## src/rtl/symbol_modulator.sv

```systemverilog
// symbol_modulator: byte-stream to 4-ary pulse-position line modulator.
//
// Bytes are queued in a small FIFO. When data is waiting, a burst starts at
// the next symbol boundary with PREAMBLE_SYMS alternating 11/00 symbols,
// followed by each byte as four dibits MSB first. Back-to-back bytes continue
// without a new preamble; an empty FIFO at a byte end returns to idle.
//
// Ports:
//   clk, reset        clock; asynchronous active-low reset
//   tx_data/tx_valid  byte input, accepted when tx_ready is high
//   tx_ready          FIFO not full
//   clk_symbol        one-cycle strobe in the last cycle of every symbol
//   dout              modulated waveform for the current symbol and phase
//   sym_out           symbol currently on the line
//   busy              burst in progress (preamble or data)
module symbol_modulator #(
    parameter int SYM_LEN       = 128,
    parameter int PREAMBLE_SYMS = 4,
    parameter int FIFO_DEPTH    = 4
) (
    input  logic       clk,
    input  logic       reset,
    input  logic [7:0] tx_data,
    input  logic       tx_valid,
    output logic       tx_ready,
    output logic       clk_symbol,
    output logic       dout,
    output logic [1:0] sym_out,
    output logic       busy
);
    localparam int PW = $clog2(SYM_LEN);
    localparam int AW = $clog2(FIFO_DEPTH);
    localparam int CW = $clog2(PREAMBLE_SYMS + 1);
    localparam int Q  = SYM_LEN / 4;

    typedef enum logic [1:0] {IDLE, PREAMBLE, DATA} state_t;

    state_t        state, state_n;
    logic [PW-1:0] ph, ph_n;
    logic          boundary;
    logic [7:0]    sr, sr_n;
    logic [1:0]    didx, didx_n;
    logic [CW-1:0] pre_cnt, pre_n;
    logic [1:0]    sym_n;

    // FIFO: one extra pointer bit tells full from empty when indices match.
    logic [7:0]    mem [FIFO_DEPTH];
    logic [AW:0]   wr_ptr, rd_ptr;
    logic          empty, full, push, pop;
    logic [7:0]    head;

    assign empty    = (wr_ptr == rd_ptr);
    assign full     = (wr_ptr[AW] != rd_ptr[AW]) && (wr_ptr[AW-1:0] == rd_ptr[AW-1:0]);
    assign tx_ready = !full;
    assign push     = tx_valid && !full;
    assign head     = mem[rd_ptr[AW-1:0]];

    assign boundary = (ph == PW'(SYM_LEN - 1));
    assign ph_n     = ph + 1'b1;
    assign busy     = (state != IDLE);

    function automatic logic wave(input logic [PW-1:0] p, input logic [1:0] s);
        case (s)
            2'b01:   wave = (int'(p) < Q);
            2'b10:   wave = (int'(p) < 2 * Q);
            2'b11:   wave = (int'(p) >= Q) && (int'(p) < 2 * Q);
            default: wave = 1'b0;
        endcase
    endfunction

    always_ff @(posedge clk) begin
        if (push) mem[wr_ptr[AW-1:0]] <= tx_data;
    end

    always_ff @(posedge clk or negedge reset) begin
        if (!reset) begin
            wr_ptr <= '0;
            rd_ptr <= '0;
        end else begin
            if (push) wr_ptr <= wr_ptr + 1'b1;
            if (pop)  rd_ptr <= rd_ptr + 1'b1;
        end
    end

    // Next-state logic; every decision waits for the symbol boundary.
    always_comb begin
        state_n = state;
        sym_n   = sym_out;
        sr_n    = sr;
        didx_n  = didx;
        pre_n   = pre_cnt;
        pop     = 1'b0;
        if (boundary) begin
            case (state)
                IDLE: begin
                    sym_n = 2'b00;
                    if (!empty) begin
                        state_n = PREAMBLE;
                        sym_n   = 2'b11;
                        pre_n   = CW'(1);
                    end
                end
                PREAMBLE: begin
                    if (pre_cnt == CW'(PREAMBLE_SYMS)) begin
                        pre_n = '0;
                        if (!empty) begin
                            state_n = DATA;
                            pop     = 1'b1;
                            sr_n    = head;
                            sym_n   = head[7:6];
                            didx_n  = 2'd0;
                        end else begin
                            state_n = IDLE;
                            sym_n   = 2'b00;
                        end
                    end else begin
                        pre_n = pre_cnt + 1'b1;
                        // odd count means an 11 is on the line now
                        sym_n = pre_cnt[0] ? 2'b00 : 2'b11;
                    end
                end
                DATA: begin
                    if (didx == 2'd3) begin
                        didx_n = 2'd0;
                        if (!empty) begin
                            pop   = 1'b1;
                            sr_n  = head;
                            sym_n = head[7:6];
                        end else begin
                            state_n = IDLE;
                            sym_n   = 2'b00;
                        end
                    end else begin
                        // sr keeps the dibit on the line in [7:6]
                        didx_n = didx + 1'b1;
                        sr_n   = {sr[5:0], 2'b00};
                        sym_n  = sr[5:4];
                    end
                end
                default: begin
                    state_n = IDLE;
                    sym_n   = 2'b00;
                end
            endcase
        end
    end

    // dout is computed from next phase/symbol so it lines up with ph.
    always_ff @(posedge clk or negedge reset) begin
        if (!reset) begin
            ph         <= '0;
            clk_symbol <= 1'b0;
            dout       <= 1'b0;
            state      <= IDLE;
            sym_out    <= 2'b00;
            sr         <= '0;
            didx       <= '0;
            pre_cnt    <= '0;
        end else begin
            ph         <= ph_n;
            clk_symbol <= (ph == PW'(SYM_LEN - 2));
            dout       <= wave(ph_n, sym_n);
            state      <= state_n;
            sym_out    <= sym_n;
            sr         <= sr_n;
            didx       <= didx_n;
            pre_cnt    <= pre_n;
        end
    end
endmodule

```

## config.mk

```make
export PLATFORM = ihp-sg13g2
export DESIGN_NAME = symbol_modulator
export DESIGN_NICKNAME = d
export VERILOG_FILES = /design/src/rtl/symbol_modulator.sv
export SDC_FILE = /design/constraint.sdc
export NUM_CORES = 1
export LEC_CHECK = 0
export BUFFER_PORTS_ARGS = -buffer_cell sg13g2_buf_2
export CAP_MARGIN = 10
export CORE_MARGIN = 25
export CORE_UTILIZATION = 55
export CTS_BUF_LIST = sg13g2_buf_4 sg13g2_buf_8
export DETAILED_ROUTE_END_ITERATION = 10
export PLACE_DENSITY_LB_ADDON = 0.1
export SYNTH_ARGS = -nofsm -noshare
export SYNTH_HDL_FRONTEND = slang
export SYNTH_SLANG_ARGS = --single-unit
```

## constraint.sdc

```tcl
create_clock -name clk -period 1.2 [get_ports clk]
set_input_delay 0.24 -clock clk [delete_from_list [all_inputs] [get_ports clk]]
set_output_delay 0.24 -clock clk [all_outputs]
set_load 0.1 [all_outputs]
```

[Word level (Yosys, flattened, before mapping)]
Memory sizes are Yosys's and may differ from the RTL's.
Cells that the tools add are included.
Cells by class
  reduce and logical (&&, ||, !) cells: 12
  muxes and demuxes: 32
  bitwise gates (word level): 0
  add/subtract/negate cells: 5
  $mul: 0
  div/mod/pow operators: 0
  $lt $le $gt $ge: 3
  shifts and indexed selects: 0
  equal/unequal tests: 17
Operators with widths (count)
  $mux 2: 14
  $mux 8: 3
  $pmux 8 s2: 1
  $eq 7x7->1 const B: 2
  $pmux 2 s3: 2
  $ne 2x2->1 const B: 5
  $add 3x1->3 const B: 3
  $eq 2x2->1 const B: 4
  $add 7x1->7 const B: 1
  $ge 7x6->1 const B: 1
  $lt 7x6->1 const B: 1
  $lt 7x7->1 const B: 1
  $mux 1: 6
  $mux 3: 2
  $pmux 3 s2: 1
  $reduce_and 3->1: 2
  $reduce_bool 2->1: 3
  $reduce_and 5->1: 1
  $eq 2x1->1 const B: 2
  $pmux 2 s2: 1
  $reduce_and 4->1: 1
  $eq 3x3->1: 1
  $eq 3x3->1 const B: 1
  $logic_and 1x1->1: 3
  other kinds (7): 7
Word-level totals
  memory bits (read-only): 0
  input port bits: 11
  bits in writable memories: 32
  bits in latches: 0
  memories: 1
  flip-flop bits (word level): 32
  output and inout bits: 6
Memory list
  mem: depth 4, width 8, rd ports 1, clocked after Yosys merged registers in 0, wr ports 1, line 47  | logic [7:0] mem [FIFO_DEPTH];

[Logic depth before layout (Yosys ltp)]
Gate-level depths: netlist of run 1.
  word-level depth: 7
  mapped depth: 9
  depth with buffers taken out: 7

[Least setup slack after synthesis of run 1]
OpenSTA, ideal clock, no wires.
  path kind: flip-flop to flip-flop
  start point: register wr_ptr[1]
  end point: memory mem[1][0]
  arrival: 1542 ps
  buffers on the path: 1
  cell stages (with the launch flop): 9
  slack: -464 ps
  cells stage by stage: dfrbpq_1 -> xor2_1 -> nor2_2 -> nand2_1 -> and2_1 -> nand2_1 -> or2_1 -> buf_2 -> mux2_1
On the way
  cells in the longest elaborated chain, start to end: 6
Ends and longest elaborated chain
  start, declared: line 48  | logic [AW:0] wr_ptr, rd_ptr;
  start signal, assigned: line 80  | if (push) wr_ptr <= wr_ptr + 1'b1;
  $eq 2x2->1: line 53  | assign full = (wr_ptr[AW] != rd_ptr[AW]) && (wr_ptr[AW-1:0] == rd_ptr[AW-1:0]);
  $logic_and 1x1->1: line 53
  $logic_not 1->1
  via tx_ready: line 25  | output logic tx_ready,
  $logic_and 1x1->1: line 55  | assign push = tx_valid && !full;
  $mux 1: line 72  | if (push) mem[wr_ptr[AW-1:0]] <= tx_data;
  $mux 1 (implied by the code): line 72
  end, declared: line 47
The timed path passes the listed nets, and every way through them passes these cells.

[Final worst setup path of run 1]
  start point: register wr_ptr[1]
  end point: output tx_ready
On the way
  cells in the longest elaborated chain, start to end: 3
Ends and longest elaborated chain
  $eq 2x2->1: line 53
  $logic_and 1x1->1: line 53
  $logic_not 1->1: line 54  | assign tx_ready = !full;
  end, declared: line 25
No other way between the ends.

==> metrics.md, run 1 <==
| Metric | Value |
|---|---|
| Outcome | finished, violations left |
| Ys Warns | 1 |
| Area leader, netlist | dfrbpq_1 |
| RSZ-0062 raised after global routing | true |
| Largest net degree at the start of global routing | 17 |
| Die Area | approximately 22000 µm² |
| Setup TNS | -0.0330 ns |
| Most frequent cell after synthesis | dfrbpq_1 |
| Final Hold Viols | 0 |
| Crit-path slowest cell | dfrbpq_2 |
| Reg-to-reg slack, setup | 0 ns |
| Ant. Diodes | 0 |
| Worst EP required | between 0.9 and 1 ns |
| Vias in the first global route | ~2.0k |
| Endpoints failing setup | 1 |
| Antenna Nets Post-Route | 0 |
| Nature of the critical path endpoint | output port |
| Netlist cell types | 32 |
| CTS Hold Buffers Added | 0 |
| Final instance area | ~6600 µm² |
| WHS | ~0.10 ns |
| First-pass GRT wire length | 12.6 mm |
| Setup crit start | wr_ptr[1] |
| Area share of the largest cell type after synthesis | 58.0% |
| Setup CP Type | flop to output port |
| Seq/Total Area, Yosys | 58.0% |
| Final worst slack | -0.0330 ns |
| Cell depth of the worst hold path | 3 |
| Root Buffer | buf_4 |
| Lkg Pwr | approximately 0.21 µW |
| Htree depth | 4 |
| Mapped Area | 5240 µm² |
| Worst reg2reg path endpoint | dout |
| Placed cell count | ~310 |
| Top cells by count, synth | dfrbpq_1, mux2_1, nand2_1 |
| Clk buf depth | 2 |
| Worst hold start | tx_valid |
| Ys flop type | dfrbpq_1 |
| Drt total wl | between 7 and 8 mm |
| Final cell count without fillers | about 360 |
| Clock Latency Late Sink | ~0.33 ns |
| Via count | 1938 |
| Final setup skew | around 0.0032 ns |
| Max stage delay on crit path | 0.19 ns |
| Final period utilization | 103% |
| Max-fanout violation count | 1 |
| Via/cell ratio | 5.44 |
| Area grow syn2layout | 25.5% |
| Failing checks | max-fanout violations, negative setup slack |
| WP buf/inv | 2 |
| Die Width | 148 µm |
| Pins over their slew limit | 0 |
| Maximum clock frequency | about 0.81 GHz |
| Placer congestion estimate | around 0.48 |
| # clock sinks | 62 |
| Yosys reg bits | slightly above 60 |
| Starting Density | 57.1% |
| Synth Area per Inst | 22.2 µm² |
| Buffers on Ports | 16 |
| CTS tree | done |
| DRT iter0 DRCs | between 100 and 150 |
| Rows | 25 |
| Core Box Area | approximately 9200 µm² |
| Max cap viols | 0 |
| Syn Inst Count | approximately 240 |
| Mux cell area share after synthesis | roughly 18% |
| Drt drc | 0 |
| Clock slew at reported path FFs | around 0.03 ns |
| Critical path cell sequence | xor2_1 -> nor2_2 -> nand2_2 -> buf_8 -> buf_16 |
| Tapcells inserted | 0 |
| Post-layout min period | approximately 1.2 ns |
| Worst VDD drop | about 11 mV |
| Max FO, Critical Path | 2 |
| Simple-gate area share of the yosys netlist | a little over a tenth |
| Initial antenna violation count | 0 |
| CTS buffer count | 17 |
| Worst reg2reg path depth | 8 |
| Hold crit path type | input pin to flop |
| CP delay by family, top | flip-flops |
| Xor-xnor portion of the synthesized cell area | between 4 and 5% |
| Top post-synthesis cells by area | dfrbpq_1, mux2_1, mux4_1, xnor2_1, nand2_1 |
| GRT overflow | 0 |
| Hold Path Sink | wr_ptr[0] |
| Final Power | 6650 µW |
| Slew margin rel. | about nine tenths |
| P per Cell Area | roughly 1000 nW/µm² |
| Crit path DAT | a little under 1 ns |
| Share of layout cells above drive strength 1 | a little under a fifth |
| Compound-Gate Fraction of Synth Area | ~5.7% |
| Chip height | ~150 µm |
| Post-detail-place hpwl | 5.77 mm |
| Area after DPL | about 6000 µm² |
| I/O pins | 17 |
| Largest family of logic cells by synthesized area | multiplexers |
| Pre-antenna DRT Iters | 4 |
| Drt wl/cell | about 22 µm |
| CP Launch Type | flop |
| GR Util All Layers | 5.30% |
| Number of nets in the layout | 354 |
| Worst flop-to-flop path startpoint | wr_ptr[0] |
| Slew @ Worst Pin | 0.245 ns |
worst register-to-register path, stage by stage, from the launching register on:
cell,delay (ns)
dfrbpq_2,0.20
xor2_1,0.14
buf_1,0.10
nor3_1,0.04
a21oi_1,0.12
a22oi_1,0.11
a21o_1,0.15
or3_1,0.17
a21oi_2,0.05
cells by family after synthesis:
family,after synthesis
other,1
and+or+nand+nor,62
muxes,43
AOI/OAI and AO/OA,29
DFF,62
xor gates and xnor gates,15
buffers and inverters,24
where the power goes:
| group | switching, µW | internal (µW) | total, µW |
|---|---|---|---|
| registers | 205 | 3610 | 3810 |
| clock network | 597 | 1040 | 1640 |
| logic | 425 | 775 | 1200 |
how the worst max path moves through the flow:
stage	depth (start not counted)	end	slack [ns]
2_1_floorplan	9	mem[1][0]	-0.17
6_report	5	tx_ready	-0.03
3_3_place_gp	6	sr[2]	0.02
5_1_grt	5	tx_ready	-0.10
3_5_place_dp	8	pre_cnt[2]	0.02
4_1_cts	5	tx_ready	-0.05
state kept, by name (all words and copies together) (netlist names):
name / count
didx: 2
sr: 6
sym_out: 2
wr_ptr: 3
pre_cnt: 3
rd_ptr: 3
state: 2
mem: 32
clk_symbol: 1
ph: 7
dout: 1
metal layers:
layer   routed length [µm]  track usage, %  part of all wire [%]
Metal5                   0               0                     0
Metal3                3240            8.12                    41
Metal2                4530            13.7                    58
Metal4                  92               0                   1.2
cell usage in the layout, fill, tap and decap left out, types with 3 or more instances in the layout:
| cell type | netlist | final |
|---|---|---|
| dfrbpq_1 | 62 | 56 |
| buf_1 | 3 | 36 |
| mux2_1 | 35 | 35 |
| tiehi | 1 | 32 |
| inv_1 | 14 | 29 |
| buf_8 | 0 | 23 |
| buf_2 | 4 | 19 |
| nand2_1 | 15 | 12 |
| o21ai_1 | 12 | 12 |
| xnor2_1 | 9 | 9 |
| nand3_1 | 9 | 9 |
| mux4_1 | 8 | 8 |
| a22oi_1 | 8 | 8 |
| xor2_1 | 6 | 6 |
| nor2_1 | 8 | 6 |
| dfrbpq_2 | 0 | 6 |
| nor3_1 | 5 | 5 |
| nor2_2 | 2 | 4 |
| or2_1 | 4 | 4 |
| a21oi_1 | 4 | 4 |
| buf_4 | 2 | 4 |
| nand2b_1 | 3 | 3 |
| nand2_2 | 0 | 3 |
through the flow:
step / setup slack [ns] / util [%]
finish: -0.0330 / 71.7
global route: -0.102 / 71.7
CTS: -0.0528 / 70.3
detailed placement: 0.0156 / 64.5
global placement: 0.0164 / 64.5
floorplan: -0.171 / -
area by class of cell:
cell class	instances	area (µm²)
flip-flops and latches	62	3050
repair buffers	66	688
clock buffers	17	392
tie cells	32	232
fillers	395	2590
inverters	15	87.1
multi-input cells	149	2040
clock inverters	15	81.6
what timing repair did:
item,in CTS,in global routing
setup endpoints to repair,2,41
pin swaps,2,11
resized for setup,6,14
setup buffers,4,8
(Power assumes the default switching activity.)
==> inputs of run 2 (changes only) <==
--- a/config.mk
+++ b/config.mk
@@ -11,7 +11,9 @@
 export CORE_UTILIZATION = 55
 export CTS_BUF_LIST = sg13g2_buf_4 sg13g2_buf_8
 export DETAILED_ROUTE_END_ITERATION = 10
+export HOLD_SLACK_MARGIN = 0.12
 export PLACE_DENSITY_LB_ADDON = 0.1
+export SETUP_SLACK_MARGIN = 0.3
 export SYNTH_ARGS = -nofsm -noshare
 export SYNTH_HDL_FRONTEND = slang
 export SYNTH_SLANG_ARGS = --single-unit
==> metrics.md, run 2 (synthesis gave the netlist of run 1 again) <==
| Metric | Value |
|---|---|
| Outcome | finished, violations left (unchanged) |
| Failing checks | max-fanout violations, negative setup slack (unchanged) |
| Via/cell ratio | 5.41 (was 5.44) |
| Vias in the first global route | 2160 (was 2036) |
| Largest net degree at the start of global routing | 17 (unchanged) |
| Leading cell type in the layout, fill and taps excluded | buf_1 (was dfrbpq_1) |
| Worst reg2reg path depth | 8 (unchanged) |
| Stages on worst setup path | 8 (was 5) |
| Number of nets in the layout | 384 (was 354) |
| Final setup skew | 0.00620 ns (was 0.00321 ns) |
| Pre-CTS WS | -0.00692 ns (was 0.0156 ns) |
| Crit path DAT | 1.44 ns (was 0.99 ns) |
| Largest register FFs | 32 (unchanged) |
| Area grow syn2layout | 36.5% (was 25.5%) |
| Ant. Diodes | 0 (unchanged) |
| Area after DPL | 5930 µm² (was 5910 µm²) |
| Drt drc | 0 (unchanged) |
| Final worst slack | -0.0366 ns (was -0.0330 ns) |
| Htree depth | 4 (unchanged) |
| Pins over their slew limit | 0 (unchanged) |
| Lkg Pwr | 0.192 µW (was 0.209 µW) |
| Setup CP Type | flop to flop (was flop to output port) |
| Reg-to-reg slack, setup | -0.04 ns (was 0 ns) |
| Tapcells inserted | 0 (unchanged) |
| Setup TNS | -0.0647 ns (was -0.0330 ns) |
| Max cap viols | 0 (unchanged) |
| GRT overflow | 0 (unchanged) |
| Critical path endpoint | dout (was tx_ready) |
| Max FO, Critical Path | 2 (unchanged) |
| Setup crit start | rd_ptr[0] (was wr_ptr[1]) |
| Maximum clock frequency | 0.809 GHz (was 0.811 GHz) |
| Die Area | 21800 µm² (unchanged) |
| Commonest non-fill, non-tap cells in the layout | buf_1, dfrbpq_1, mux2_1, tiehi (was dfrbpq_1, buf_1, mux2_1, tiehi, inv_1) |
| Final Hold Viols | 0 (unchanged) |
| Via count | 2088 (was 1938) |
| Core Box Area | 9160 µm² (unchanged) |
| Metal2 WL | 5.54 mm (was 4.53 mm) |
| # clock sinks | 62 (unchanged) |
| Critical path cell sequence | xor2_1 -> nor2_2 -> buf_2 -> nand2b_2 -> a221oi_1 -> a22oi_1 -> or3_1 -> a21oi_2 (was xor2_1 -> nor2_2 -> nand2_2 -> buf_8 -> buf_16) |
| Share of layout cells above drive strength 1 | 25.6% (was 18.5%) |
| Clk buf depth | 2 (unchanged) |
| Die Width | 148 µm (unchanged) |
| Pre-antenna DRT Iters | 4 (unchanged) |
| Metal4 wire len | 178 µm (was 92 µm) |
| Initial antenna violation count | 0 (unchanged) |
| Worst EP required | 1.41 ns (was 0.96 ns) |
| CP Launch Type | flop (unchanged) |
| Routed length on Metal3 | 3.33 mm (was 3.24 mm) |
| Starting Density | 57.1% (unchanged) |
| Drt wl/cell | 23.4 µm (was 22.1 µm) |
| Max stage delay on crit path | 0.22 ns (was 0.19 ns) |
| Cell depth of the worst hold path | 2 (was 3) |
| Final period utilization | 103% (about the same) |
| GR Util All Layers | 6.01% (was 5.30%) |
| Clock Latency Late Sink | 0.33 ns (about the same) |
| Nature of the critical path endpoint | flop (was output port) |
| Crit-path slowest cell | a221oi_1 (was dfrbpq_2) |
| CTS tree | done (unchanged) |
| I/O pins | 17 (unchanged) |
| CP delay by family, top | compound AO/OA/AOI/OAI gates (was flip-flops) |
| Slew margin rel. | 92.1% (was 90.2%) |
| Max-fanout violation count | 1 (unchanged) |
| Fillers | 345 (was 395) |
| Buffers on Ports | 16 (unchanged) |
| Drt total wl | 9.05 mm (was 7.86 mm) |
| Worst flop-to-flop path startpoint | rd_ptr[0] (was wr_ptr[0]) |
| Post-detail-place hpwl | 5.76 mm (was 5.77 mm) |
| Chip height | 148 µm (unchanged) |
| Hold crit path type | input pin to flop (unchanged) |
| RSZ-0062 raised after global routing | true (unchanged) |
| Worst VDD drop | 5.92 mV (was 11.1 mV) |
| CTS buffer count | 17 (unchanged) |
| Clock slew at reported path FFs | 0.03 ns (about the same) |
| WP buf/inv | 1 (was 2) |
| Endpoints failing setup | 3 (was 1) |
| DRT iter0 DRCs | 89 (was 104) |
| Worst reg2reg path endpoint | dout (unchanged) |
| Root Buffer | buf_4 (unchanged) |
| Final instance area | 7150 µm² (was 6570 µm²) |
| Post-layout min period | 1.24 ns (was 1.23 ns) |
| P per Cell Area | 953 nW/µm² (was 1010 nW/µm²) |
| Rows | 25 (unchanged) |
| First-pass GRT wire length | 14.2 mm (was 12.6 mm) |
| Slew @ Worst Pin | 0.197 ns (was 0.245 ns) |
| Antenna Nets Post-Route | 0 (unchanged) |
| Placer congestion estimate | 0.482 (was 0.483) |
-- run 2: layout make-up --
class	instances	area (µm²)	area share, %
Multi-Input combinational cell	149	2090	29.2
Sequential cell	62	3070	42.9
Clock inverter	15	81.6	1.14
Inverter	15	88.9	1.24
Clock buffer	17	392	5.48
Timing Repair Buffer	96	1200	16.7
Tie cell	32	232	3.25
-- run 2: repair_timing --
item | 4_1_cts | 5_1_grt
resized for setup | 48 | 16
hold buffers | 7 | 0
cloned | 0 | 0
endpoints found under the hold margin | 26 | 0
setup buffers | 23 | 12
pin swaps | 24 | 16
setup endpoints to repair | 58 | 61
-- run 2: worst register-to-register path: cells and delay by family (launching register included) --
| family | cells | stage delay, ns |
|---|---|---|
| xor gates and xnor gates | 1 | 0.11 |
| and+or+nand+nor | 3 | 0.32 |
| DFF | 1 | 0.19 |
| AOI/OAI and AO/OA | 3 | 0.41 |
| buffers and inverters | 1 | 0.09 |
-- run 2: layer usage --
layer	part of all wire (%)	global-route usage, %
Metal2	61	16.9
Metal3	37	8.12
Metal4	2.0	0.0845
Metal5	0	0
-- run 2: where the power goes --
part / internal, µW / total [µW] / switching, µW
logic: 841 / 1330 / 490
registers: 3610 / 3810 / 200
clock network: 1040 / 1670 / 633
-- run 2: worst min-delay path by stage --
stage                     slack (ns)         to        from
after detailed placement        0.28      ph[3]       ph[3]
after global routing            0.13  mem[3][6]  tx_data[6]
after CTS                       0.13  mem[3][6]  tx_data[6]
after global placement          0.28      ph[0]       ph[0]
after floorplan                 0.26      ph[0]       ph[0]
final                           0.14  mem[3][6]  tx_data[6]
-- run 2: per-stage QoR --
step / std cells / utilization [%] / power [µW] / hold WS, ns
after floorplan: 267 / - / 4620 / 0.262
after global routing: 386 / 78.0 / 7100 / 0.127
after CTS: 374 / 76.0 / 6770 / 0.128
after global placement: 312 / 64.8 / 4930 / 0.276
after detailed placement: 312 / 64.8 / 4980 / 0.277
final: 386 / 78.0 / 6820 / 0.138
==> inputs of run 3 (changes only) <==
--- a/config.mk
+++ b/config.mk
@@ -8,9 +8,10 @@
 export BUFFER_PORTS_ARGS = -buffer_cell sg13g2_buf_2
 export CAP_MARGIN = 10
 export CORE_MARGIN = 25
-export CORE_UTILIZATION = 55
+export CORE_UTILIZATION = 40
 export CTS_BUF_LIST = sg13g2_buf_4 sg13g2_buf_8
 export DETAILED_ROUTE_END_ITERATION = 10
+export GPL_TIMING_DRIVEN = 0
 export HOLD_SLACK_MARGIN = 0.12
 export PLACE_DENSITY_LB_ADDON = 0.1
 export SETUP_SLACK_MARGIN = 0.3
==> metrics.md, run 3 (synthesis gave the netlist of run 1 again) <==
| Metric | Value |
|---|---|
| Final Hold Viols | 0 (unchanged) |
| Pins over their slew limit | 0 (unchanged) |
| Sw frac | 19.5% (was 19.4%) |
| Area grow syn2layout | 41.1% (was 36.5%) |
| WHS | 0.179 ns (was 0.138 ns) |
| CP Launch Type | flop (unchanged) |
| Cell depth of the worst hold path | 4 (was 2) |
| Tapcells inserted | 0 (unchanged) |
| Post-detail-place hpwl | 5.88 mm (was 5.76 mm) |
| Net Sw Power | 1340 µW (was 1320 µW) |
| Max FO, Critical Path | 2 (unchanged) |
| Via count | 2190 (was 2088) |
| Pre-antenna DRT Iters | 4 (unchanged) |
| Final worst slack | -0.179 ns (was -0.0366 ns) |
| Worst EP required | 1.41 ns (about the same) |
| Setup CP Type | flop to flop (unchanged) |
| P per Cell Area | 928 nW/µm² (was 953 nW/µm²) |
| Part of the power in registers | 55.6% (was 55.9%) |
| Worst hold start | tx_valid (was tx_data[6]) |
| Lkg Pwr | 0.381 µW (was 0.192 µW) |
| # clock sinks | 62 (unchanged) |
| Clk pwr share | 24.5% (was 24.6%) |
| First-pass GRT wire length | 14.3 mm (was 14.2 mm) |
| Pre-CTS WS | -0.410 ns (was -0.00692 ns) |
| Hold crit path type | input pin to flop (unchanged) |
| DRT iter0 DRCs | 136 (was 89) |
| Die Area | 27000 µm² (was 21800 µm²) |
| Largest net degree at the start of global routing | 17 (unchanged) |
| Commonest non-fill, non-tap cells in the layout | buf_1, dfrbpq_1, buf_8, mux2_1, tiehi (was buf_1, dfrbpq_1, mux2_1, tiehi) |
| Max cap viols | 0 (unchanged) |
| Ant. Diodes | 0 (unchanged) |
| CTS buffer count | 17 (unchanged) |
| Worst VDD drop | 13.1 mV (was 5.92 mV) |
| Die Width | 164 µm (was 148 µm) |
| Worst flop-to-flop path startpoint | rd_ptr[0] (unchanged) |
| I/O pins | 17 (unchanged) |
| Metal4 wire len | 218 µm (was 178 µm) |
| Initial antenna violation count | 0 (unchanged) |
| Endpoints failing setup | 42 (was 3) |
| Slew margin rel. | 90.3% (was 92.1%) |
| Starting Density | 42.0% (was 57.1%) |
| Drt total wl | 9.28 mm (was 9.05 mm) |
| Placer congestion estimate | 0.490 (was 0.482) |
| Maximum clock frequency | 0.725 GHz (was 0.809 GHz) |
| Int Power | 5520 µW (was 5490 µW) |
| Clk buf depth | 2 (unchanged) |
| Reg-to-reg slack, setup | -0.18 ns (was -0.04 ns) |
| Slew @ Worst Pin | 0.243 ns (was 0.197 ns) |
| Drt drc | 0 (unchanged) |
| RSZ-0062 raised after global routing | true (unchanged) |
| Final period utilization | 115% (was 103%) |
| Outcome | finished, violations left (unchanged) |
| Drt wl/cell | 23.6 µm (was 23.4 µm) |
| Worst reg2reg path endpoint | state[0] (was dout) |
| Via/cell ratio | 5.56 (was 5.41) |
| Metal2 WL | 5.23 mm (was 5.54 mm) |
| Share of layout cells above drive strength 1 | 24.9% (was 25.6%) |
| Clock Latency Late Sink | 0.34 ns (was 0.33 ns) |
| Largest register FFs | 32 (unchanged) |
| GR Util All Layers | 4.93% (was 6.01%) |
| Top routing layer in use | Metal5 (was Metal4) |
| Chip height | 164 µm (was 148 µm) |
| Core Box Area | 12500 µm² (was 9160 µm²) |
| Vias in the first global route | 2213 (was 2160) |
| CTS tree | done (unchanged) |
| Final setup skew | 0.00763 ns (was 0.00620 ns) |
| Nature of the critical path endpoint | flop (unchanged) |
| Fillers | 627 (was 345) |
| Max-fanout violation count | 1 (unchanged) |
| Buffers on Ports | 16 (unchanged) |
| Root Buffer | buf_4 (unchanged) |
| Rows | 29 (was 25) |
| Logic pwr share | 19.9% (was 19.5%) |
| Crit path DAT | 1.59 ns (was 1.44 ns) |
| Routed length on Metal3 | 3.84 mm (was 3.33 mm) |
| Hold Path Sink | wr_ptr[0] (was mem[3][6]) |
| GRT overflow | 0 (unchanged) |
| Number of nets in the layout | 392 (was 384) |
| Clock slew at reported path FFs | 0.03 ns (about the same) |
| Antenna Nets Post-Route | 0 (unchanged) |
| Failing checks | max-fanout violations, negative setup slack (unchanged) |
| Htree depth | 4 (unchanged) |
| Worst reg2reg path depth | 14 (was 8) |
| Post-layout min period | 1.38 ns (was 1.24 ns) |
## run 3: cell types whose count changed in the layout (fill, tap and decap cells not counted), moves of 2 or more
| cell | delta |
|---|---|
| dfrbpq_1 | +6 |
| buf_8 | +7 |
| dfrbpq_2 | -6 |
| buf_1 | +2 |
| buf_16 | +2 |
| buf_2 | -4 |
## run 3: worst max path at each step
stage                          from  slack [ns]        end  cells past startpoint
after floorplan           rd_ptr[0]       -0.17  mem[1][0]                      9
after global placement     state[0]       -0.20      sr[0]                      7
after detailed placement  rd_ptr[0]       -0.41       dout                      8
after CTS                 rd_ptr[0]       -0.07       dout                      9
after global routing      rd_ptr[0]       -0.26   state[0]                     14
final                     rd_ptr[0]       -0.18   state[0]                     14
## run 3: critical path: stages, from the launching register on
cell and delay [ns]:
dfrbpq_1 0.18, buf_8 0.08, xor2_1 0.11, nor2_2 0.09, nand2b_2 0.07, buf_1 0.08
buf_1 0.06, buf_1 0.07, buf_1 0.07, buf_1 0.07, buf_1 0.07, buf_1 0.07
buf_1 0.07, a22oi_1 0.08, o21ai_1 0.08
## run 3: per-layer routing
metal	global-route usage, %	vias up
Metal1	-	1162
Metal2	12.7	979
Metal3	7.60	47
Metal4	0	2
Metal5	0	-
## run 3: area by class of cell
| type | instances | area (µm²) | area share [%] |
|---|---|---|---|
| repair buffers | 95 | 1270 | 17.2 |
| multi-input cells | 149 | 2090 | 28.2 |
| clock inverters | 15 | 81.6 | 1.11 |
| clock buffers | 17 | 392 | 5.31 |
| inverters | 15 | 88.9 | 1.20 |
| plain buffers | 9 | 172 | 2.33 |
| tie cells | 32 | 232 | 3.14 |
| flip-flops and latches | 62 | 3060 | 41.4 |
## run 3: timing repair
| action | 4_1_cts | 5_1_grt |
|---|---|---|
| hold endpoints to repair | 23 | 4 |
| hold buffers | 7 | 1 |
| pin swaps | 26 | 19 |
| gates resized for setup | 60 | 15 |
| setup buffers | 43 | 16 |
| endpoints found under the setup margin | 60 | 62 |
## run 3: power groups by stage
stage	sequential [µW]	clock [µW]	combinational [µW]
final	3810	1680	1370
after global routing	3860	1790	1480
after global placement	3860	0	998
after CTS	3830	1710	1270
after floorplan	3780	0	842
after detailed placement	3870	0	1030
## run 3: per-stage QoR
stage	power [µW]	cells	area (µm²)	util [%]	setup TNS, ns
after floorplan	4620	267	5550	-	-4.66
after global placement	4860	283	5690	45.6	-2.93
after detailed placement	4900	295	5780	46.3	-6.65
after CTS	6800	377	7090	56.9	-0.229
after global routing	7140	394	7390	59.2	-5.05
final	6850	394	7390	59.2	-2.02
